Note: the PDK is modified. The flow below ran on ASAP7 with modified .lib files, in which the cells' delays, pin capacitances and power were randomly rescaled. The results are therefore not those of the original ASAP7. The other PDK files (.lef, .gds, wire RC) are unchanged.

[src/rtl/gcd_arb_pkg.sv]
// gcd_arb_pkg
// Shared types and constants for the GCD arbiter slice.
//   arb_state_e : arbiter FSM encoding (2 bits)
//   OPND_W_DEF  : default GCD operand / result width
//   STAT_W      : width of the optional statistics counters
//   slice_off() : bit offset of a requester's packed {a,b} message
package gcd_arb_pkg;

  typedef enum logic [1:0] {
    IDLE      = 2'd0,
    ISSUE     = 2'd1,
    WAIT_RESP = 2'd2,
    RETURN    = 2'd3
  } arb_state_e;

  localparam int OPND_W_DEF = 16;
  localparam int STAT_W     = 32;

  // Offset of requester idx's message inside the packed request bus.
  function automatic int unsigned slice_off(input int unsigned idx,
                                            input int unsigned msg_w);
    return idx * msg_w;
  endfunction

endpackage

[src/rtl/rr_picker.sv]
// rr_picker
// Combinational round-robin priority picker. Searches req_i starting at
// last_grant_i + 1 and wrapping modulo NUM_REQ; the first set bit wins.
// Ports:
//   req_i         in  NUM_REQ  request vector
//   last_grant_i  in  IDX_W    index of the previous grant
//   grant_valid_o out 1        at least one request is set
//   grant_idx_o   out IDX_W    winning index (0 when grant_valid_o is 0)
module rr_picker #(
  parameter  int NUM_REQ = 4,
  localparam int IDX_W   = $clog2(NUM_REQ)
) (
  input  logic [NUM_REQ-1:0] req_i,
  input  logic [IDX_W-1:0]   last_grant_i,
  output logic               grant_valid_o,
  output logic [IDX_W-1:0]   grant_idx_o
);

  // Rotating first-one search; k = NUM_REQ revisits last_grant itself last.
  always_comb begin
    int             cand_int;
    logic [IDX_W-1:0] cand;
    grant_valid_o = 1'b0;
    grant_idx_o   = '0;
    cand_int      = 0;
    cand          = '0;
    for (int k = 1; k <= NUM_REQ; k++) begin
      cand_int = (int'(last_grant_i) + k) % NUM_REQ;
      cand     = cand_int[IDX_W-1:0];
      if (!grant_valid_o && req_i[cand]) begin
        grant_valid_o = 1'b1;
        grant_idx_o   = cand;
      end else begin
        grant_valid_o = grant_valid_o;
      end
    end
  end

endmodule

[src/rtl/gcd_arbiter.sv]
// gcd_arbiter
// Shares a single non-pipelined GcdUnit between NUM_REQ requesters using
// round-robin arbitration with one transaction in flight. The owner of each
// transaction is recorded and the response is returned to that channel only.
// Optional statistics counters are enabled by defining GCD_ARB_STATS_EN;
// without it stat_done / stat_busy are tied to 0 and no counters exist.
// Ports:
//   wb_clk_i, wb_rst_ni          clock, asynchronous active-low reset
//   req_val/req_rdy/req_msg      per-requester request channel ({a,b} packed)
//   resp_val/resp_rdy/resp_msg   per-requester response, shared result bus
//   gcd_req_*/gcd_resp_*         val/rdy link to the GcdUnit
//   busy                         FSM not in IDLE
//   stat_done, stat_busy         completed transactions / busy cycles
module gcd_arbiter
  import gcd_arb_pkg::*;
#(
  parameter int NUM_REQ = 4,
  parameter int OPND_W  = OPND_W_DEF
) (
  input  logic                        wb_clk_i,
  input  logic                        wb_rst_ni,
  input  logic [NUM_REQ-1:0]          req_val,
  output logic [NUM_REQ-1:0]          req_rdy,
  input  logic [NUM_REQ*2*OPND_W-1:0] req_msg,
  output logic [NUM_REQ-1:0]          resp_val,
  input  logic [NUM_REQ-1:0]          resp_rdy,
  output logic [OPND_W-1:0]           resp_msg,
  output logic                        gcd_req_val,
  input  logic                        gcd_req_rdy,
  output logic [2*OPND_W-1:0]         gcd_req_msg,
  input  logic                        gcd_resp_val,
  output logic                        gcd_resp_rdy,
  input  logic [OPND_W-1:0]           gcd_resp_msg,
  output logic                        busy,
  output logic [STAT_W-1:0]           stat_done,
  output logic [STAT_W-1:0]           stat_busy
);

  localparam int IDX_W = $clog2(NUM_REQ);
  localparam int MSG_W = 2 * OPND_W;
  localparam int OFF_W = $clog2(NUM_REQ * MSG_W);

  arb_state_e         state_q, state_d;
  logic [IDX_W-1:0]   owner_q, owner_d;
  logic [IDX_W-1:0]   last_grant_q, last_grant_d;
  logic [MSG_W-1:0]   msg_q, msg_d;
  logic [OPND_W-1:0]  res_q, res_d;

  logic               grant_valid_s;
  logic [IDX_W-1:0]   grant_idx_s;
  logic [OFF_W-1:0]   grant_off_s;

  rr_picker #(
    .NUM_REQ (NUM_REQ)
  ) u_picker (
    .req_i         (req_val),
    .last_grant_i  (last_grant_q),
    .grant_valid_o (grant_valid_s),
    .grant_idx_o   (grant_idx_s)
  );

  assign grant_off_s = OFF_W'(slice_off(32'(grant_idx_s), 32'(MSG_W)));

  // State and datapath registers; last_grant starts at NUM_REQ-1 so requester 0 wins first.
  always_ff @(posedge wb_clk_i or negedge wb_rst_ni) begin
    if (!wb_rst_ni) begin
      state_q      <= IDLE;
      owner_q      <= '0;
      last_grant_q <= IDX_W'(NUM_REQ - 1);
      msg_q        <= '0;
      res_q        <= '0;
    end else begin
      state_q      <= state_d;
      owner_q      <= owner_d;
      last_grant_q <= last_grant_d;
      msg_q        <= msg_d;
      res_q        <= res_d;
    end
  end

  // Next-state and handshake decode.
  always_comb begin
    state_d      = state_q;
    owner_d      = owner_q;
    last_grant_d = last_grant_q;
    msg_d        = msg_q;
    res_d        = res_q;
    req_rdy      = '0;
    resp_val     = '0;
    gcd_req_val  = 1'b0;
    gcd_resp_rdy = 1'b0;
    case (state_q)
      IDLE: begin
        // Gated by reset so no request is acknowledged while reset is held.
        if (grant_valid_s && wb_rst_ni) begin
          req_rdy[grant_idx_s] = 1'b1;
          owner_d              = grant_idx_s;
          msg_d                = req_msg[grant_off_s +: MSG_W];
          state_d              = ISSUE;
        end else begin
          state_d = IDLE;
        end
      end
      ISSUE: begin
        gcd_req_val = 1'b1;
        if (gcd_req_rdy) begin
          state_d = WAIT_RESP;
        end else begin
          state_d = ISSUE;
        end
      end
      WAIT_RESP: begin
        gcd_resp_rdy = 1'b1;
        if (gcd_resp_val) begin
          res_d   = gcd_resp_msg;
          state_d = RETURN;
        end else begin
          state_d = WAIT_RESP;
        end
      end
      RETURN: begin
        resp_val[owner_q] = 1'b1;
        // Arbitration resumes only in the following cycle (no bypass).
        if (resp_rdy[owner_q]) begin
          last_grant_d = owner_q;
          state_d      = IDLE;
        end else begin
          state_d = RETURN;
        end
      end
      default: begin
        state_d = IDLE;
      end
    endcase
  end

  assign gcd_req_msg = msg_q;
  assign resp_msg    = res_q;
  assign busy        = (state_q != IDLE);

`ifdef GCD_ARB_STATS_EN
  logic              done_s;
  logic [STAT_W-1:0] stat_done_q;
  logic [STAT_W-1:0] stat_busy_q;

  assign done_s = (state_q == RETURN) && resp_rdy[owner_q];

  // Wrapping statistics counters.
  always_ff @(posedge wb_clk_i or negedge wb_rst_ni) begin
    if (!wb_rst_ni) begin
      stat_done_q <= '0;
      stat_busy_q <= '0;
    end else begin
      if (done_s) begin
        stat_done_q <= stat_done_q + STAT_W'(1);
      end
      if (busy) begin
        stat_busy_q <= stat_busy_q + STAT_W'(1);
      end
    end
  end

  assign stat_done = stat_done_q;
  assign stat_busy = stat_busy_q;
`else
  assign stat_done = '0;
  assign stat_busy = '0;
`endif

endmodule

[config.mk]
export PLATFORM = asap7
export DESIGN_NAME = gcd_arbiter
export DESIGN_NICKNAME = d
export VERILOG_FILES = /design/src/rtl/gcd_arb_pkg.sv /design/src/rtl/rr_picker.sv /design/src/rtl/gcd_arbiter.sv
export SDC_FILE = /design/constraint.sdc
export NUM_CORES = 1
export LEC_CHECK = 0
export ABC_AREA = 1
export BUFFER_PORTS_ARGS = -buffer_cell BUFx3_ASAP7_75t_R
export CORE_ASPECT_RATIO = 1.2
export CORE_MARGIN = 1
export CORE_UTILIZATION = 35
export CORNER = TC
export CTS_CLUSTER_DIAMETER = 25
export DETAILED_ROUTE_END_ITERATION = 7
export GPL_TIMING_DRIVEN = 0
export PLACE_DENSITY_LB_ADDON = 0.3
export SLEW_MARGIN = 0
export SYNTH_ARGS = -nofsm -noshare
export SYNTH_HDL_FRONTEND = slang
export SYNTH_SLANG_ARGS = --single-unit
export TC_NLDM_LIB_FILES = /design/modified/asap7sc7p5t_AO_RVT_TT_nldm_211120.lib /design/modified/asap7sc7p5t_INVBUF_RVT_TT_nldm_220122.lib /design/modified/asap7sc7p5t_OA_RVT_TT_nldm_211120.lib /design/modified/asap7sc7p5t_SIMPLE_RVT_TT_nldm_211120.lib /design/modified/asap7sc7p5t_SEQ_RVT_TT_nldm_220123.lib
[constraint.sdc]
# times in ps, capacitances in fF
create_clock -name wb_clk_i -period 460 [get_ports wb_clk_i]
set_input_delay 115 -clock wb_clk_i [delete_from_list [all_inputs] [get_ports wb_clk_i]]
set_output_delay 115 -clock wb_clk_i [all_outputs]
set_load 10 [all_outputs]
[asap7_excerpts/config.mk]
# Excerpt of asap7/config.mk
# A value set with ?= is a default, which the design's own settings replace.
export DONT_USE_CELLS          = *x1p*_ASAP7* *xp*_ASAP7*
export DONT_USE_CELLS          += SDF* ICG*
export IO_PLACER_H             ?= M4
export IO_PLACER_V             ?= M5
export PLACE_DENSITY ?= 0.60
export MIN_ROUTING_LAYER       ?= M2
export MIN_CLK_ROUTING_LAYER   ?= M4
export MAX_ROUTING_LAYER       ?= M7
[asap7_excerpts/tech.lef]
# Excerpt of asap7/lef/asap7_tech_1x_201209.lef
LAYER M2
  TYPE ROUTING ;
  DIRECTION HORIZONTAL ;
  WIDTH 0.018 ;
  PITCH 0.045 0.036 ;
END M2
LAYER M3
  TYPE ROUTING ;
  DIRECTION VERTICAL ;
  PITCH 0.036 ;
  WIDTH 0.018 ;
END M3
LAYER M4
  TYPE ROUTING ;
  DIRECTION HORIZONTAL ;
  PITCH 0.048 ;
  WIDTH 0.024 ;
END M4
LAYER M5
  TYPE ROUTING ;
  DIRECTION VERTICAL ;
  PITCH 0.048 ;
  WIDTH 0.024 ;
END M5
LAYER M6
  TYPE ROUTING ;
  DIRECTION HORIZONTAL ;
  PITCH 0.064 ;
  WIDTH 0.032 ;
END M6
LAYER M7
  TYPE ROUTING ;
  DIRECTION VERTICAL ;
  PITCH 0.064 ;
  WIDTH 0.032 ;
  TYPE ROUTING ;
  DIRECTION VERTICAL ;
END M7
# Excerpt of asap7/lef/asap7sc7p5t_28_R_1x_220121a.lef
SITE asap7sc7p5t
  CLASS CORE ;
  SIZE 0.054 BY 0.270 ;
END asap7sc7p5t
[asap7_excerpts/setRC.tcl]
# Excerpt of asap7/setRC.tcl
# kohm/um and fF/um, for estimates until the routed wires are extracted.
set_layer_rc -layer M2 -resistance 4.62311E-02 -capacitance 1.84542E-01
set_layer_rc -layer M3 -resistance 3.63251E-02 -capacitance 1.53955E-01
set_layer_rc -layer M4 -resistance 2.03083E-02 -capacitance 1.89434E-01
set_layer_rc -layer M5 -resistance 1.93005E-02 -capacitance 1.71593E-01
set_layer_rc -layer M6 -resistance 1.18619E-02 -capacitance 1.76146E-01
set_layer_rc -layer M7 -resistance 1.25311E-02 -capacitance 1.47030E-01
set_wire_rc -signal -resistance 3.23151E-02 -capacitance 1.73323E-01
set_wire_rc -clock -resistance 5.13971E-02 -capacitance 1.44549E-01
[asap7_excerpts/modified/cells.lib]
/* modified .lib (not the original values) */
/* Excerpt of the modified library that the flow read. Cells: for some kinds of gate, the type with
   the most instances after synthesis (run 1). It also covers part of the worst setup path after
   layout (run 1). Delay tables are given for some arcs of that path, cut to the rows and columns
   near its slews and loads. Of an arc's conditions, only those that set its delay on the path are
   kept. The other tables are samples, cut to their first index points. All files have the units and
   conditions of the first. Everything else is left out. */
/* /design/modified/asap7sc7p5t_AO_RVT_TT_nldm_211120.lib (modified) */
library (asap7sc7p5t_AO_RVT_TT_nldm_211120) {
  delay_model : table_lookup;
  capacitive_load_unit (1,ff);
  leakage_power_unit : "1pW";
  time_unit : "1ps";
  voltage_unit : "1V";
  nom_voltage : 0.7;
  lu_table_template (delay_template_7x7_x1) {
    variable_1 : input_net_transition;
    variable_2 : total_output_net_capacitance;
  }
  power_lut_template (power_template_7x7_x1) {
    variable_1 : input_transition_time;
    variable_2 : total_output_net_capacitance;
  }
  cell (AOI211x1_ASAP7_75t_R) {
    area : 0.17496;
    pin (Y) {
      direction : output;
      function : "(!A1 * !B * !C) + (!A2 * !B * !C)";
      timing () {
        related_pin : "C";
        timing_sense : negative_unate;
        timing_type : combinational;
        when : "(!A1 * A2 * !B)";
        cell_fall (delay_template_7x7_x1) {
          index_1 ("10, 20, 40");
          index_2 ("0.72, 1.44, 2.88");
          values ( \
            "7.63249, 9.63574, 13.6186", \
            "9.91913, 12.4281, 16.5001", \
            "13.0978, 16.5214, 21.8196" \
          );
        }
      }
    }
    pin (A1) {
      direction : input;
      capacitance : 0.780284;
    }
    pin (A2) {
      direction : input;
      capacitance : 0.859805;
    }
    pin (B) {
      direction : input;
      capacitance : 0.836638;
    }
    pin (C) {
      direction : input;
      capacitance : 0.91598;
    }
  }
  cell (AOI21x1_ASAP7_75t_R) {
    area : 0.11664;
    leakage_power () {
      value : 198.056;
    }
    pin (Y) {
      direction : output;
      function : "(!A1 * !B) + (!A2 * !B)";
      internal_power () {
        related_pin : "B";
        when : "(!A1 * !A2)";
        rise_power (power_template_7x7_x1) {
          index_1 ("5, 10");
          index_2 ("0.36, 0.72");
          values ( \
            "0.190243, 0.193203", \
            "0.185934, 0.189616" \
          );
        }
      }
    }
    pin (A1) {
      direction : input;
      capacitance : 1.05689;
    }
    pin (A2) {
      direction : input;
      capacitance : 0.915125;
    }
    pin (B) {
      direction : input;
      capacitance : 1.07765;
    }
  }
}
/* /design/modified/asap7sc7p5t_INVBUF_RVT_TT_nldm_220122.lib (modified) */
library (asap7sc7p5t_INVBUF_RVT_TT_nldm_211120) {
  lu_table_template (delay_template_7x7_x1) {
    variable_1 : input_net_transition;
    variable_2 : total_output_net_capacitance;
  }
  cell (BUFx2_ASAP7_75t_R) {
    area : 0.0729;
    leakage_power () {
      value : 257.845;
    }
    pin (Y) {
      direction : output;
      function : "A";
    }
    pin (A) {
      direction : input;
      capacitance : 0.560993;
    }
  }
  cell (BUFx6f_ASAP7_75t_R) {
    area : 0.1458;
    pin (Y) {
      direction : output;
      function : "A";
      timing () {
        related_pin : "A";
        timing_sense : positive_unate;
        timing_type : combinational;
        cell_rise (delay_template_7x7_x1) {
          index_1 ("20, 40, 80");
          index_2 ("2.88, 5.76");
          values ( \
            "23.4733, 26.3373", \
            "29.4053, 32.3569", \
            "37.4937, 40.5839" \
          );
        }
      }
    }
    pin (A) {
      direction : input;
      capacitance : 1.26301;
    }
  }
  cell (INVx1_ASAP7_75t_R) {
    area : 0.04374;
    leakage_power () {
      value : 96.1785;
    }
    pin (Y) {
      direction : output;
      function : "!A";
    }
    pin (A) {
      direction : input;
      capacitance : 0.570334;
    }
  }
  cell (INVx3_ASAP7_75t_R) {
    area : 0.0729;
    pin (Y) {
      direction : output;
      function : "!A";
      timing () {
        related_pin : "A";
        timing_sense : negative_unate;
        timing_type : combinational;
        cell_rise (delay_template_7x7_x1) {
          index_1 ("5, 10");
          index_2 ("1.44, 2.88");
          values ( \
            "5.67439, 7.67368", \
            "7.34111, 9.49277" \
          );
        }
      }
    }
    pin (A) {
      direction : input;
      capacitance : 1.62551;
    }
  }
}
/* /design/modified/asap7sc7p5t_OA_RVT_TT_nldm_211120.lib (modified) */
library (asap7sc7p5t_OA_RVT_TT_nldm_211120) {
  lu_table_template (delay_template_7x7_x1) {
    variable_1 : input_net_transition;
    variable_2 : total_output_net_capacitance;
  }
  cell (OAI21x1_ASAP7_75t_R) {
    area : 0.11664;
    leakage_power () {
      value : 280.17;
    }
    pin (Y) {
      direction : output;
      function : "(!A1 * !A2) + (!B)";
    }
    pin (A1) {
      direction : input;
      capacitance : 1.14577;
    }
    pin (A2) {
      direction : input;
      capacitance : 0.981072;
    }
    pin (B) {
      direction : input;
      capacitance : 1.28821;
    }
  }
  cell (OAI22x1_ASAP7_75t_R) {
    area : 0.1458;
    pin (Y) {
      direction : output;
      function : "(!A1 * !A2) + (!B1 * !B2)";
      timing () {
        related_pin : "B1";
        timing_sense : negative_unate;
        timing_type : combinational;
        when : "(A1 * A2 * !B2)";
        cell_rise (delay_template_7x7_x1) {
          index_1 ("10, 20");
          index_2 ("0.72, 1.44, 2.88");
          values ( \
            "13.6326, 16.5065, 22.2172", \
            "16.2323, 19.1727, 24.9158" \
          );
        }
      }
    }
    pin (A1) {
      direction : input;
      capacitance : 1.10238;
    }
    pin (A2) {
      direction : input;
      capacitance : 1.24445;
    }
    pin (B1) {
      direction : input;
      capacitance : 1.00811;
    }
    pin (B2) {
      direction : input;
      capacitance : 1.15544;
    }
  }
}
/* /design/modified/asap7sc7p5t_SIMPLE_RVT_TT_nldm_211120.lib (modified) */
library (asap7sc7p5t_SIMPLE_RVT_TT_nldm_211120) {
  lu_table_template (delay_template_7x7_x1) {
    variable_1 : input_net_transition;
    variable_2 : total_output_net_capacitance;
  }
  power_lut_template (power_template_7x7_x1) {
    variable_1 : input_transition_time;
    variable_2 : total_output_net_capacitance;
  }
  cell (AND3x1_ASAP7_75t_R) {
    area : 0.08748;
    leakage_power () {
      value : 206.558;
    }
    pin (Y) {
      direction : output;
      function : "(A * B * C)";
    }
    pin (A) {
      direction : input;
      capacitance : 0.454111;
    }
    pin (B) {
      direction : input;
      capacitance : 0.425822;
    }
    pin (C) {
      direction : input;
      capacitance : 0.425263;
    }
  }
  cell (AND3x4_ASAP7_75t_R) {
    area : 0.20412;
    pin (Y) {
      direction : output;
      function : "(A * B * C)";
      timing () {
        related_pin : "A";
        timing_sense : positive_unate;
        timing_type : combinational;
        cell_rise (delay_template_7x7_x1) {
          index_1 ("5, 10");
          index_2 ("2.88, 5.76");
          values ( \
            "25.0445, 29.229", \
            "26.528, 30.5551" \
          );
        }
      }
    }
    pin (A) {
      direction : input;
      capacitance : 0.766081;
    }
    pin (B) {
      direction : input;
      capacitance : 0.733689;
    }
    pin (C) {
      direction : input;
      capacitance : 0.758289;
    }
  }
  cell (NAND2x1_ASAP7_75t_R) {
    area : 0.08748;
    leakage_power () {
      value : 194.332;
    }
    pin (Y) {
      direction : output;
      function : "(!A) + (!B)";
      timing () {
        related_pin : "A";
        timing_sense : negative_unate;
        timing_type : combinational;
        cell_rise (delay_template_7x7_x1) {
          index_1 ("5, 10");
          index_2 ("0.72, 1.44, 2.88");
          values ( \
            "14.8393, 19.0781, 27.3456", \
            "17.2923, 21.6702, 29.9102" \
          );
        }
      }
    }
    pin (A) {
      direction : input;
      capacitance : 1.04959;
    }
    pin (B) {
      direction : input;
      capacitance : 1.04975;
    }
  }
  cell (NOR2x1_ASAP7_75t_R) {
    area : 0.08748;
    leakage_power () {
      value : 176.435;
    }
    pin (Y) {
      direction : output;
      function : "(!A * !B)";
      internal_power () {
        related_pin : "B";
        rise_power (power_template_7x7_x1) {
          index_1 ("5, 10");
          index_2 ("0.72, 1.44");
          values ( \
            "0.205273, 0.209296", \
            "0.198765, 0.204955" \
          );
        }
      }
    }
    pin (A) {
      direction : input;
      capacitance : 0.961306;
    }
    pin (B) {
      direction : input;
      capacitance : 0.976493;
    }
  }
  cell (NOR2x2_ASAP7_75t_R) {
    area : 0.1458;
    pin (Y) {
      direction : output;
      function : "(!A * !B)";
      timing () {
        related_pin : "B";
        timing_sense : negative_unate;
        timing_type : combinational;
        cell_fall (delay_template_7x7_x1) {
          index_1 ("10, 20");
          index_2 ("1.44, 2.88, 5.76");
          values ( \
            "8.53189, 10.8155, 15.3454", \
            "10.9775, 13.8989, 18.6154" \
          );
        }
      }
    }
    pin (A) {
      direction : input;
      capacitance : 1.85356;
    }
    pin (B) {
      direction : input;
      capacitance : 1.9688;
    }
  }
  cell (OR3x1_ASAP7_75t_R) {
    area : 0.08748;
    leakage_power () {
      value : 148.18;
    }
    pin (Y) {
      direction : output;
      function : "(A) + (B) + (C)";
      timing () {
        related_pin : "A";
        timing_sense : positive_unate;
        timing_type : combinational;
        cell_rise (delay_template_7x7_x1) {
          index_1 ("5, 10, 20");
          index_2 ("0.72, 1.44, 2.88");
          values ( \
            "16.897, 20.7835, 28.1695", \
            "19.0251, 22.9043, 30.3019", \
            "22.6764, 26.565, 33.9707" \
          );
        }
      }
    }
    pin (A) {
      direction : input;
      capacitance : 0.461377;
    }
    pin (B) {
      direction : input;
      capacitance : 0.431388;
    }
    pin (C) {
      direction : input;
      capacitance : 0.431611;
    }
  }
  cell (TIEHIx1_ASAP7_75t_R) {
    area : 0.04374;
    leakage_power () {
      value : 1.0785;
    }
    pin (H) {
      direction : output;
      function : "1";
    }
  }
  cell (XNOR2x2_ASAP7_75t_R) {
    area : 0.16038;
    leakage_power () {
      value : 295.671;
    }
    pin (Y) {
      direction : output;
      function : "(A * B) + (!A * !B)";
      timing () {
        related_pin : "A";
        timing_sense : positive_unate;
        timing_type : combinational;
        when : "B";
        cell_rise (delay_template_7x7_x1) {
          index_1 ("5, 10");
          index_2 ("1.44, 2.88");
          values ( \
            "18.769, 21.9366", \
            "19.7586, 22.9258" \
          );
        }
      }
    }
    pin (A) {
      direction : input;
      capacitance : 0.768397;
    }
    pin (B) {
      direction : input;
      capacitance : 0.742875;
    }
  }
}
/* /design/modified/asap7sc7p5t_SEQ_RVT_TT_nldm_220123.lib (modified) */
library (asap7sc7p5t_SEQ_RVT_TT_nldm_220123) {
  lu_table_template (delay_template_7x7) {
    variable_1 : input_net_transition;
    variable_2 : total_output_net_capacitance;
  }
  power_lut_template (passive_power_template_7x1) {
    variable_1 : input_transition_time;
  }
  cell (DFFASRHQNx1_ASAP7_75t_R) {
    area : 0.37908;
    leakage_power () {
      value : 415.519;
    }
    pin (QN) {
      direction : output;
      function : "IQN";
      timing () {
        related_pin : "CLK";
        timing_sense : non_unate;
        timing_type : rising_edge;
        cell_fall (delay_template_7x7) {
          index_1 ("10, 20, 40, 80");
          index_2 ("2.88, 5.76");
          values ( \
            "101.35, 121.091", \
            "106.29, 126.034", \
            "114.622, 134.372", \
            "126.706, 146.462" \
          );
        }
      }
    }
    pin (CLK) {
      direction : input;
      capacitance : 0.45827;
      internal_power () {
        when : "(!D * !RESETN * !SETN * !QN)";
        rise_power (passive_power_template_7x1) {
          index_1 ("5, 10");
          values ( \
            "0.205601, 0.203363" \
          );
        }
      }
    }
    pin (D) {
      direction : input;
      capacitance : 0.556062;
    }
    pin (RESETN) {
      direction : input;
      capacitance : 0.732392;
    }
    pin (SETN) {
      direction : input;
      capacitance : 1.06866;
    }
    ff (IQN,IQNN) {
      clear : "!SETN";
      clocked_on : "CLK";
      next_state : "!D";
      preset : "!RESETN";
    }
  }
}
(results with the modified .lib)
* Word level (Yosys, flattened, before mapping)
Cells that the tools add are included. W data, S select, Z words.
Storage, ports and cells: bits in registers 54, bits of input ports 156, output and inout bits 123, word-level logic and storage cells 67
Cells by class: add/sub/neg operators 4, order comparisons 8, eq/ne operators 3, shifts and indexed selects 1, muxes and demuxes 32, reductions and logical operators 14
Operators by type and width (count):
- $shiftx A128 B8 Y32 | 1
- $lt A2 B3 Y1 const B | 6
- $mux W1 | 15
- $mux W2 | 6
- $mux W4 | 3
- $bmux W1 S2 | 5
- $pmux W2 S4 | 1
- $logic_and A1 B1 Y1 | 6
- $reduce_and A2 Y1 | 3
- $add A2 B1 Y2 const B | 2
- $add A2 B2 Y2 const B | 2
- $demux W1 S2 | 2
- $eq A2 B2 Y1 const B | 2
- $ge A2 B1 Y1 const B | 2
- $logic_not A1 Y1 | 3
- $eq A2 B1 Y1 const B | 1
- $logic_not A2 Y1 | 1
- $reduce_bool A2 Y1 | 1

* Depth between registers and ports, before layout
Gate-level depths: netlist (run 1).
word-level depth 19, depth in mapped cells 13, mapped depth without buffers 12

* By module
Synthesis (run 1) repeated with hierarchy kept, for this count alone.
Second synthesis, totals: cells, all modules 563, area total of the unflattened synthesis 69.065 um2
Modules (own cells, without submodules):
- gcd_arbiter | times used 1, cells each 515, area each 63.933 um2, sequential area each 20.470 um2
- rr_picker | times used 1, cells each 48, area each 5.132 um2, sequential area each 0.000 um2

* Worst setup path before layout (run 1)
OpenSTA, ideal clock, no wires.
path type reg-to-output, start register last_grant_q[0], end output req_rdy[3], data arrival time 400.0 ps, data required time 345.0 ps, path slack -55.0 ps, stages on the path, launching flop included 11, cells stage by stage DFFASRHQNx1 -> INVx2 -> NOR2x1 -> INVx1 -> AOI22x1 -> AOI211x1 -> INVx2 -> OAI21x1 -> BUFx4f -> BUFx4f -> AND3x1
Between the ends: word-level cells in the longest chain between the ends 19
Ends and longest elaborated chain:
- from (decl) | line gcd_arbiter.sv:45 | logic [IDX_W-1:0] last_grant_q, last_grant_d;
- from (signal assigned) | line gcd_arbiter.sv:69 | last_grant_q <= IDX_W'(NUM_REQ - 1);
- from (signal assigned) | line gcd_arbiter.sv:75 | last_grant_q <= last_grant_d;
- $add A2 B1 Y2 | line rr_picker.sv:28 | cand_int = (int'(last_grant_i) + k) % NUM_REQ;
- $bmux W1 S2 | line rr_picker.sv:30 | if (!grant_valid_o && req_i[cand]) begin
- $mux W1 (implied by the code) | line rr_picker.sv:30
- $mux W1 | line rr_picker.sv:30
- $logic_not A1 Y1 | line rr_picker.sv:30
- $logic_and A1 B1 Y1 | line rr_picker.sv:30
- $mux W1 | line rr_picker.sv:30
- $logic_not A1 Y1 | line rr_picker.sv:30
- [3 not listed]
- $logic_and A1 B1 Y1 | line rr_picker.sv:30
- $mux W2 | line rr_picker.sv:30
- $lt A2 B3 Y1 (implied by the code) or $ge A2 B1 Y1 (tied branches) | line gcd_arbiter.sv:96 | req_rdy[grant_idx_s] = 1'b1;
- $logic_and A1 B1 Y1 (implied by the code) | line gcd_arbiter.sv:96
- $mux W1 (implied by the code) | line gcd_arbiter.sv:96
- $demux W1 S2 | line gcd_arbiter.sv:96
- $mux W4 * | line gcd_arbiter.sv:95 | if (grant_valid_s && wb_rst_ni) begin
- $mux W4 * | line gcd_arbiter.sv:92 | case (state_q)
- to (decl) | line gcd_arbiter.sv:23 | output logic [NUM_REQ-1:0] req_rdy,
Mark *: on every way between the ends. The rest lies on a longest branch, timed or not. The select of a mux whose other input is x is not followed.

* Worst setup path after layout (run 1)
start register last_grant_q[0], end output req_rdy[2]
Same word-level chain as after synthesis.

* Cells and area after synthesis (run 1), for the excerpt's cell types
Instances and area:
- INVx1 | count 155, area 6.780 um2
- AOI21x1 | count 104, area 12.131 um2
- NOR2x1 | count 101, area 8.835 um2
- BUFx2 | count 87, area 6.342 um2
- DFFASRHQNx1 | count 54, area 20.470 um2
- OAI21x1 | count 50, area 5.832 um2
- AND3x1 | count 19, area 1.662 um2
- AOI211x1 | count 15, area 2.624 um2
- NOR2x2 | count 4, area 0.583 um2
- NAND2x1 | count 4, area 0.350 um2
- XNOR2x2 | count 1, area 0.160 um2
- BUFx6f | count 1, area 0.146 um2
- OAI22x1 | count 1, area 0.146 um2
- OR3x1 | count 1, area 0.087 um2
- TIEHIx1 | count 1, area 0.044 um2
- types not in the excerpt (9) | count 103, area 11.620 um2
- total | count 701, area 77.813 um2

* Slew, load and delay along the final worst setup path (run 1)
Extracted parasitics: loads include the wires, and delays are computed at the effective capacitance, not at the whole load.
Start of the path: path type reg-to-output, clock arrival at the launching flip-flop 74.1 ps
Arc by arc:
- DFFASRHQNx1 | arc CLK->QN, transitions rise->fall, input wire delay 0.0 ps, input transition 37.3 ps, load capacitance 4.00 fF, cell delay 121.0 ps
- INVx2 | arc A->Y, transitions fall->rise, input wire delay 0.3 ps, input transition 69.2 ps, load capacitance 6.26 fF, cell delay 36.3 ps
- BUFx6f | arc A->Y, transitions rise->rise, input wire delay 0.6 ps, input transition 44.2 ps, load capacitance 2.88 fF, cell delay 30.1 ps
- NOR2x2 | arc B->Y, transitions rise->fall, input wire delay 0.5 ps, input transition 11.8 ps, load capacitance 1.09 fF, cell delay 8.4 ps
- OAI22x1 | arc B1->Y, transitions fall->rise, input wire delay 0.1 ps, input transition 11.8 ps, load capacitance 2.46 fF, cell delay 20.9 ps
- AOI211x1 | arc C->Y, transitions rise->fall, input wire delay 0.4 ps, input transition 33.8 ps, load capacitance 2.77 fF, cell delay 19.7 ps
- BUFx6f | arc A->Y, transitions fall->fall, input wire delay 0.2 ps, input transition 38.5 ps, load capacitance 3.13 fF, cell delay 32.1 ps
- NOR2x2 | arc B->Y, transitions fall->rise, input wire delay 0.3 ps, input transition 11.1 ps, load capacitance 3.13 fF, cell delay 12.6 ps
- NOR2x2 | arc B->Y, transitions rise->fall, input wire delay 0.4 ps, input transition 17.5 ps, load capacitance 3.34 fF, cell delay 13.8 ps
- BUFx6f | arc A->Y, transitions fall->fall, input wire delay 0.2 ps, input transition 22.0 ps, load capacitance 2.48 fF, cell delay 25.6 ps
- INVx3 | arc A->Y, transitions fall->rise, input wire delay 0.2 ps, input transition 9.1 ps, load capacitance 1.75 fF, cell delay 7.5 ps
- AND3x4 | arc A->Y, transitions rise->rise, input wire delay 0.1 ps, input transition 8.1 ps, load capacitance 2.58 fF, cell delay 25.5 ps
- BUFx12f | arc A->Y, transitions rise->rise, input wire delay 0.2 ps, input transition 13.6 ps, load capacitance 10.78 fF, cell delay 23.0 ps
At the end point: data arrival time 456.6 ps, data required time 345.0 ps, path slack -111.6 ps

(results with the modified .lib)
==> impl_results.md, run 1 <==
- Status: finished, violations left
- Violated checks: negative setup slack
- DRC viols: 0
- WS Path Type: reg -> out
- First-pass GRT wire length: 3320 um
- Final wirelength: 2150 um
- Cell Int Power: 706 uW
- Slew @ Worst Pin: roughly 220 ps
- Via Count: 6685
- Net Switching: ~1100 uW
- PortBufs: 214
- Min cycle time layout: 572 ps
- Critical path data required time: 345 ps
- Sequential power share: 12.7%
- CTS H-tree depth: 2
- Global route overflow: 0
- Final Hold Viols: 0
- Gate Count Post-Synth: 701
- Die X: 15.6 um
- Yosys cell types: 24
- TritonCTS Buffers: 5
- Max clock buf depth: 2
- Yosys reg bits: 54
- Final setup viols: 4
- RSZ-0062 raised after global routing: yes
- Seq/Total Area, Yosys: between 20% and 30%
- Overall Global Routing Usage: 9.15%
- Pre-CTS setup slack: -80.2 ps
- Vias in the first global route: between 6000 and 7000
- RePlAce Congestion: 0.560
- Sink Count: 54
- Clock network power share: 4.5%
- Top cell type's share of synthesized area: 26.3%
- Share of cells above drive strength 1: a little over a third
- Main combinational cell family by area after synthesis: compound AO/OA/AOI/OAI gates
- Synth area leader: DFFASRHQNx1
- # fillers: 1295
- DRT Pass-1 Iters: 2
- Reg area: just over 20 um^2
- # placed instances: 1151
- Initial Util: 35.4%
- Critical path's top delay family: buffers and inverters
- I/O Pins: between 200 and 300
- Clock latency on the worst-skew pair: approximately 74 ps
- Die Ht: 18.3 um
- Worst Path Buf+Inv: 6
- Synthesized cell area: slightly below 80 um^2
- Placeable Area: 220 um^2
- Hpwl dp: 1750 um
- Root Buffer: BUFx4
- Max Freq: 1750 MHz
- Routed WL per cell: 1.83 um
- Final Max Tran Viols: 0
- Final period utilization: 124%
- CTS tree: built
- Total Die Area: 286 um^2
- Adder-Cell Fraction of Synth Area: 0%
- Antenna-violating nets left: 0
- Fin nets: roughly 1200
- Final worst slack: -112 ps
- Crit-path cells: INVx2 -> BUFx6f -> NOR2x2 -> OAI22x1 -> AOI211x1 -> BUFx6f -> NOR2x2 -> NOR2x2 -> BUFx6f -> INVx3 -> AND3x4 -> BUFx12f
- Mean Syn Cell Area: around 0.11 um^2
- Comb pwr share: 82.7%
- # Max-Cap Violations: 0
- Number of synthesis warnings: 1
- Final setup TNS: -434 ps
- Synth area leaders: DFFASRHQNx1 26%, AOI21x1 16%, NOR2x1 11%, INVx1 8.7%, BUFx2 8.2%
- Setup crit start kind: flop
- Fin cells: 1179
- CP peak stage delay: 121 ps
- Multi-input gate area: 42.5 um^2
- Clk slew on worst S/H paths: 39 ps
- Vias per Instance: 5.67
- Power Density: roughly 16000 nW/um^2
- Post-layout util: 50.1%
- Worst Skew: between 4 and 5 ps
- Worst Hold Class: in -> reg
- XOR/XNOR share of the synthesized area: 0.412%
- Smallest hold slack: 38.9 ps
- Row cnt: 60
- ANT cells: 0
- Compound-Gate Fraction of Synth Area: 31.6%
- Area Growth Syn to Fin: 41.4%
- Largest net degree at the start of global routing: 56
- Fraction of the mapped netlist area in simple logic gates: around 22%
- Worst EP arrival: 457 ps
- Max VDD drop: 4240 uV
- CP Capture Type: output pin
- Crit-path max FO: 5
- Worst slew margin: 31.7%
- Initial DRC Count: 45
- Pleak: 0.157 uW
- Sw Share: 60.6%
- Slowest cell on crit path: DFFASRHQNx1
Yosys cell counts (all sizes together):
| master | count |
|---|---|
| NOR2 | 105 |
| AOI22 | 1 |
| XNOR2 | 1 |
| BUF | 106 |
| AND2 | 3 |
| TIEHI | 1 |
| XOR2 | 1 |
| DFFASRHQN | 54 |
| TIELO | 1 |
| OAI21 | 50 |
| NOR3 | 33 |
| INV | 159 |
| OR3 | 1 |
| AO21 | 42 |
| NAND2 | 4 |
| AOI211 | 15 |
| OAI22 | 1 |
| AND3 | 19 |
| AOI21 | 104 |
worst paths after layout:
path | startpoint | depth (start not counted) | endpoint | slack (ps)
max | last_grant_q[0]$_DFFE_PN1P_ | 12 | req_rdy[2] | -112
min | gcd_resp_msg[7] | 2 | resp_msg[7]$_DFFE_PN0P_ | 39
max reg2reg | last_grant_q[0]$_DFFE_PN1P_ | 11 | gcd_req_msg[9]$_DFFE_PN0P_ | 11
min reg2reg | gcd_req_msg[22]$_DFFE_PN0P_ | 3 | gcd_req_msg[22]$_DFFE_PN0P_ | 83
max in group asynchronous | wb_rst_ni | 1 | last_grant_q[0]$_DFFE_PN1P_ | 282
min in group asynchronous | wb_rst_ni | 1 | resp_msg[10]$_DFFE_PN0P_ | 47
power groups by stage:
stage | registers [uW] | logic, uW | clock network (uW)
2_1_floorplan | 226 | 1160 | 0
3_3_place_gp | 231 | 1410 | 0
3_5_place_dp | 232 | 1420 | 0
4_1_cts | 228 | 1490 | 84.2
5_1_grt | 232 | 1550 | 86.7
6_report | 228 | 1480 | 81.4
area by class of cell:
type | count | area share (%)
Inverter | 159 | 6.44
Tie cell | 118 | 4.69
Multi-Input combinational cell | 380 | 38.7
Tap cell | 120 | 3.18
Sequential cell | 54 | 18.6
Clock buffer | 6 | 0.649
Timing Repair Buffer | 235 | 19.4
Buffer | 105 | 8.19
Clock inverter | 2 | 0.172
cell usage in the layout (no fill, tap or decap):
master / n
AND3x4: 4
OAI22x1: 1
AND3x1: 15
INVx3: 1
OR3x1: 1
BUFx3: 238
TIELOx1: 64
AND2x2: 3
BUFx12f: 6
INVx5: 1
BUFx10: 1
BUFx4f: 6
TIEHIx1: 54
AOI211x1: 15
OAI21x1: 50
XNOR2x2: 1
BUFx6f: 10
AO21x1: 42
INVx4: 1
DFFASRHQNx1: 54
NOR3x1: 33
BUFx4: 5
AOI22x1: 1
NOR2x1: 99
NOR2x2: 6
XOR2x2: 1
AOI21x1: 104
BUFx2: 80
NAND2x1: 4
INVx2: 7
INVx1: 151
per-layer routing:
layer / global-route usage (%) / share of wire (%) / routed length, um / vias up
M7: 0 / 0 / 0 / -
M6: 0 / 0 / 0 / 0
M5: 6.18 / 11 / 240 / 2
M4: 2.84 / 9.3 / 201 / 191
M3: 17.2 / 44 / 950 / 416
M2: 19.1 / 35 / 760 / 3362
M1: - / - / - / 2714
stage by stage:
stage                     power [uW]  cell area [um^2]
after CTS                       1800               110
final                           1790               110
after global routing            1870               110
after floorplan                 1380              83.7
after global placement          1650               106
after detailed placement        1650               106
logic make-up (layout without fill, tap and decap cells):
kind of cell              count (synthesis)  after routing
buffers and inverters                   265            507
xor gates and xnor gates                  2              2
and+or+nand+nor                         165            165
DFF                                      54             54
AOI/OAI and AO/OA                       213            213
other                                     2            118
sequential cells by signal, summed over array words and instances (netlist names):
signal        flops
gcd_req_msg      32
state_q           2
owner_q           2
last_grant_q      2
resp_msg         16
timing repair:
item | CTS | global route
gates cloned | 1 | 0
pin swaps | 6 | 2
hold buffers | 0 | 0
setup buffers | 16 | 4
resized for setup | 28 | 9
endpoints found under the setup margin | 4 | 36
Note: power is estimated with default switching activity, not from simulation.
==> inputs of run 2 (changes only) <==
==> constraint.sdc (replaced) <==
# times in ps, capacitances in fF
create_clock -name wb_clk_i -period 730 [get_ports wb_clk_i]
set_input_delay 182.5 -clock wb_clk_i [delete_from_list [all_inputs] [get_ports wb_clk_i]]
set_output_delay 182.5 -clock wb_clk_i [all_outputs]
set_load 10 [all_outputs]
(results with the modified .lib)
==> impl_results.md, run 2 (synthesized netlist as in run 1, its figures left out) <==
- Largest net degree at the start of global routing: 56
- CP peak stage delay: 116 ps
- Max layer used: M5
- CP Capture Type: output pin
- Row cnt: 60
- FF-to-FF Start: last_grant_q[0]$_DFFE_PN1P_
- Setup crit start kind: flop
- Worst Hold Class: reg -> reg
- CTS tree: built
- Worst slew margin: between 30 and 40%
- Initial DRC Count: 74
- Commonest non-fill, non-tap cell in the layout: BUFx3
- Clock latency on the worst-skew pair: around 74 ps
- Max clock buf depth: 2
- Dpl cell area: 105 um^2
- Root Buffer: BUFx4
- # fillers: 1293
- Max FFs per register: 32
- Total Die Area: between 200 and 300 um^2
- M4 wire len: 213 um
- Sink Count: 54
- Power Density: ~10000 nW/um^2
- WL M3: roughly 970 um
- Slew @ Worst Pin: 220 ps
- Pleak: 0.141 uW
- Initial Util: 35.4%
- PortBufs: between 200 and 250
- Final Hold Viols: 0
- Reg area: 20.5 um^2
- HP Start: gcd_req_msg[3]$_DFFE_PN0P_
- # Max-Cap Violations: 0
- DRT Pass-1 Iters: 4
- Slowest cell on crit path: DFFASRHQNx1
- Fin nets: 1195
- Antenna-violating nets left: 0
- ANT cells: 0
- Post-CTS setup buffer count: 0
- Hold buffer count at CTS: 0
- Worst Skew: 5.61 ps
- Final period utilization: approximately 96%
- Worst EP arrival: around 520 ps
- Fin cells: roughly 1200
- Crit-path cells: INVx2 -> NOR2x1 -> INVx1 -> AOI22x1 -> AOI211x1 -> INVx2 -> OAI21x1 -> BUFx4f -> BUFx4f -> AND3x1 -> BUFx3
- Final wirelength: 2180 um
- Vias per Instance: around 5.7
- Vias in the first global route: about 6400
- Die Ht: 18.3 um
- Share of cells above drive strength 1: 32.9%
- Setup slack, reg-to-reg: between 200 and 300 ps
- Smallest hold slack: 83.5 ps
- Routed WL per cell: 1.88 um
- Die X: 15.6 um
- # placed instances: 1151
- Post-CTS sizing: 0
- Hpwl dp: 1780 um
- TritonCTS Buffers: 5
- First-pass GRT wire length: between 3000 and 4000 um
- Multi-input gate area: 41.9 um^2
- Placeable Area: 220 um^2
- Post-layout util: 48.3%
- RePlAce Congestion: 0.557
- Via Count: 6581
- DRC viols: 0
- Area Growth Syn to Fin: 36.2%
- Crit-path max FO: 10
- Crit path launch: last_grant_q[0]$_DFFE_PN1P_
- Design area: between 100 and 150 um^2
- Max VDD drop: 3070 uV
- Final setup TNS: 0 ps
- I/O Pins: 279
- Most frequent cells in the layout: 225 x BUFx3, 155 x INVx1, 104 x AOI21x1
- Final Max Tran Viols: 0
- WS Path Type: reg -> out
- RSZ-0062 raised after global routing: no
- DRT M2 WL: 756 um
- Overall Global Routing Usage: 9.19%
- Clk slew on worst S/H paths: 39 ps
- Status: finished clean
- Final setup viols: 0
- Global route overflow: 0
- Max Freq: around 1400 MHz
- Critical path data required time: approximately 550 ps
- CTS H-tree depth: 2
- Min cycle time layout: 702 ps
[run 2: path summary, 6_finish.rpt]
kind / end / depth (start not counted)
worst min register to register: gcd_req_msg[3]$_DFFE_PN0P_ / 3
max in group asynchronous: last_grant_q[0]$_DFFE_PN1P_ / 1
min in group asynchronous: gcd_req_msg[1]$_DFFE_PN0P_ / 1
worst max register to register: gcd_req_msg[19]$_DFFE_PN0P_ / 11
worst min-delay path: gcd_req_msg[3]$_DFFE_PN0P_ / 3
worst max-delay path: req_rdy[2] / 11
[run 2: per-layer routing]
| layer | vias up | track usage (%) |
|---|---|---|
| M4 | 185 | 3.31 |
| M6 | 0 | 0 |
| M2 | 3329 | 18.9 |
| M3 | 391 | 17.3 |
| M7 | - | 0 |
| M1 | 2676 | - |
| M5 | 0 | 6.05 |
[run 2: layout make-up]
class	count	area share, %
multi-input combinational	380	39.6
sequential	54	19.3
timing repair buffer	215	17.8
buffer	106	7.83
inverter	159	6.62
tie	118	4.87
tap	120	3.30
clock buffer	5	0.482
clock inverter	3	0.234
[run 2: report_power, final]
| group | internal, uW | leakage [uW] | switching (uW) | total (uW) |
|---|---|---|---|---|
| logic | 262 | 0.126 | 614 | 876 |
| registers | 117 | 0.0137 | 26.7 | 143 |
| clock network | 14.2 | 0.00166 | 30.7 | 44.9 |
[run 2: worst max-delay path: cells and delay by family, from the launching register on]
kind / cells / cell delay (ps)
buffers and inverters: 6 / 202
flip-flops: 1 / 116
AO/OA/AOI/OAI: 3 / 66
AND/OR/NAND/NOR: 2 / 55
[run 2: stage by stage]
stage / total power [uW] / setup WS (ps)
CTS: 1070 / 21.8
finish: 1060 / 28.4
global placement: 1020 / 50.4
global route: 1110 / 4.00
floorplan: 857 / 102
detailed placement: 1030 / 49.8
==> inputs of run 3 (changes only) <==
--- a/config.mk
+++ b/config.mk
@@ -5,7 +5,6 @@
 export SDC_FILE = /design/constraint.sdc
 export NUM_CORES = 1
 export LEC_CHECK = 0
-export ABC_AREA = 1
 export BUFFER_PORTS_ARGS = -buffer_cell BUFx3_ASAP7_75t_R
 export CORE_ASPECT_RATIO = 1.2
 export CORE_MARGIN = 1
(results with the modified .lib)
==> impl_results.md, run 3 <==
- Status: finished clean
- Slowest cell on crit path: BUFx3
- Initial DRC Count: between 90 and 100
- WL M3: 692 um
- Design area: 84.2 um^2
- Placeable Area: about 160 um^2
- Fin nets: 974
- Final setup TNS: 0 ps
- Most frequent cells in the layout: 217 x BUFx3, 94 x AND2x2, 90 x BUFx2
- Synthesized cell area: 56.7 um^2
- CP dominant cell by count: BUFx3
- Worst Skew: 4.06 ps
- Sw Share: 54.3%
- TritonCTS Buffers: 5
- Crit-path cells: BUFx3 -> AND3x1 -> NAND2x2 -> NOR2x2 -> BUFx6f -> BUFx2 -> AND2x2 -> BUFx3
- Routed WL per cell: 1.82 um
- Most used flip-flop cell after synthesis: DFFASRHQNx1
- Worst EP arrival: between 500 and 600 ps
- DRT Pass-1 Iters: 3
- Dpl cell area: 83.5 um^2
- CTS tree: built
- Die Ht: 15.9 um
- Commonest non-fill, non-tap cell in the layout: BUFx3
- Die X: 13.6 um
- Net Switching: 357 uW
- RSZ-0062 raised after global routing: no
- Synth area leader: DFFASRHQNx1
- Max VDD drop: roughly 1300 uV
- Post-CTS setup buffer count: 0
- Clock latency on the worst-skew pair: 71 ps
- Antenna-violating nets left: 0
- Vias in the first global route: 4986
- Top cell type's share of synthesized area: 36.1%
- Global route overflow: 0
- Setup crit start kind: input port
- Root Buffer: BUFx4
- Yosys cell types: 25
- Final Hold Viols: 0
- FFs w/ async S/R, synth: 100%
- DRC viols: 0
- Final period utilization: about 97%
- CP peak stage delay: roughly 81 ps
- Via Count: roughly 5000
- Largest net degree at the start of global routing: 56
- Seq/Total Area, Yosys: between 30% and 40%
- RePlAce Congestion: 0.566
- M4 wire len: between 200 and 300 um
- Share of cells above drive strength 1: 54.7%
- Number of synthesis warnings: 1
- # fillers: ~960
- Mean Syn Cell Area: 0.118 um^2
- Max Freq: 1410 MHz
- I/O Pins: between 200 and 300
- ANT cells: 0
- Count leader, synth: AND2x2
- Max clock buf depth: 2
- Post-CTS sizing: 0
- CP Capture Type: output pin
- Vias per Instance: between 5 and 6
- Worst slew margin: 32.8%
- PortBufs: 214
- Comb pwr share: 73.6%
- DRT M2 WL: 559 um
- Clock network power share: 6.6%
- Final Max Tran Viols: 0
- Critical path data required time: roughly 550 ps
- Area Growth Syn to Fin: 48.5%
- Synth area leaders: DFFASRHQNx1 36%, AND2x2 14%, BUFx2 11%, AO21x1 8.3%, AO221x1 7.7%
- Initial Util: 35.6%
- First-pass GRT wire length: 2500 um
- Worst Hold Class: reg -> reg
- Max FFs per register: 32
- Final wirelength: 1680 um
- # Max-Cap Violations: 0
- Most frequent cells after synthesis: 94 x AND2x2, 89 x BUFx2, 59 x INVx1
- Pleak: ~0.13 uW
- Clk slew on worst S/H paths: 37 ps
- Gate Count Post-Synth: around 480
- Crit-path max FO: 55
- Cell Int Power: 301 uW
- Overall Global Routing Usage: under 10%
- CTS H-tree depth: 2
- Sink Count: 54
- Hpwl dp: about 1400 um
- Hold buffer count at CTS: 0
- Slew @ Worst Pin: 215 ps
- WS Path Type: in -> out
- Total Die Area: 217 um^2
- Power Density: 7820 nW/um^2
- Sequential power share: between 10% and 20%
- Yosys reg bits: 54
- Min cycle time layout: 708 ps
- Row cnt: between 50 and 60
- Final setup viols: 0
## run 3: changes by cell type in the layout (fill, tap and decap cells not counted), sizes merged, moves of 30 or more
cell	previous run	this run
NOR2	105	18
OA21	0	33
AOI21	104	0
AO221	0	30
NOR3	33	0
AND2	3	94
INV	162	61
OAI21	50	1
## run 3: kinds of logic (layout without fill, tap and decap cells)
family,after synthesis,count (layout),share of synthesized area [%]
DFF,54,54,36.1
buffers and inverters,153,375,17.0
other,2,118,0.154
and+or+nand+nor,149,149,23.4
AOI/OAI and AO/OA,123,123,23.4
## run 3: final timing paths
path	start	to	slack, ps	depth (start not counted)
setup / recovery	wb_rst_ni	req_rdy[3]	22	8
hold / removal	gcd_req_msg[28]$_DFFE_PN0P_	gcd_req_msg[28]$_DFFE_PN0P_	87	2
setup reg to reg	last_grant_q[1]$_DFFE_PN1P_	gcd_req_msg[13]$_DFFE_PN0P_	337	7
hold reg to reg	gcd_req_msg[28]$_DFFE_PN0P_	gcd_req_msg[28]$_DFFE_PN0P_	87	2
max in group asynchronous	wb_rst_ni	last_grant_q[1]$_DFFE_PN1P_	497	1
min in group asynchronous	wb_rst_ni	resp_msg[7]$_DFFE_PN0P_	118	1
## run 3: critical path, delay by kind of cell
| kind | cells | cell delay, ps |
|---|---|---|
| buffers and inverters | 4 | 185 |
| and+or+nand+nor | 4 | 140 |
## run 3: metal layers
layer | GRT usage (%) | share of wire [%] | vias up
M4 | 6.02 | 16 | 152
M5 | 4.41 | 9.4 | 2
M3 | 16.8 | 41 | 417
M1 | - | - | 2069
M6 | 0 | 0 | 0
M7 | 0 | 0 | -
M2 | 18.7 | 33 | 2499
## run 3: cell type report
class | instances | area, um^2 | area share (%)
clock buffers | 6 | 0.583 | 0.692
clock inverters | 2 | 0.160 | 0.190
flip-flops and latches | 54 | 20.5 | 24.3
well taps | 102 | 2.97 | 3.53
multi-input cells | 272 | 26.5 | 31.5
inverters | 59 | 2.58 | 3.06
repair buffers | 214 | 18.7 | 22.2
tie cells | 118 | 5.16 | 6.13
plain buffers | 94 | 7.04 | 8.36
## run 3: power by group through the flow
stage	clock network [uW]	registers [uW]	logic, uW
after floorplan	0	131	370
after global placement	0	132	486
after detailed placement	0	133	487
after CTS	44.6	131	488
after global routing	46.7	133	504
final	43.4	131	485
## run 3: metrics by stage
stage | utilization [%] | total power (uW) | setup slack (ps) | std cells | hold slack, ps
final | 52.9 | 659 | 22.4 | 921 | 86.8
after global routing | 52.9 | 684 | 5.54 | 921 | 87.9
after CTS | 52.9 | 663 | 17.3 | 921 | 87.2
after detailed placement | 52.5 | 620 | 17.9 | 913 | 90.0
after global placement | 52.5 | 618 | 21.3 | 913 | 90.0
after floorplan | - | 501 | 145 | 597 | 91.2
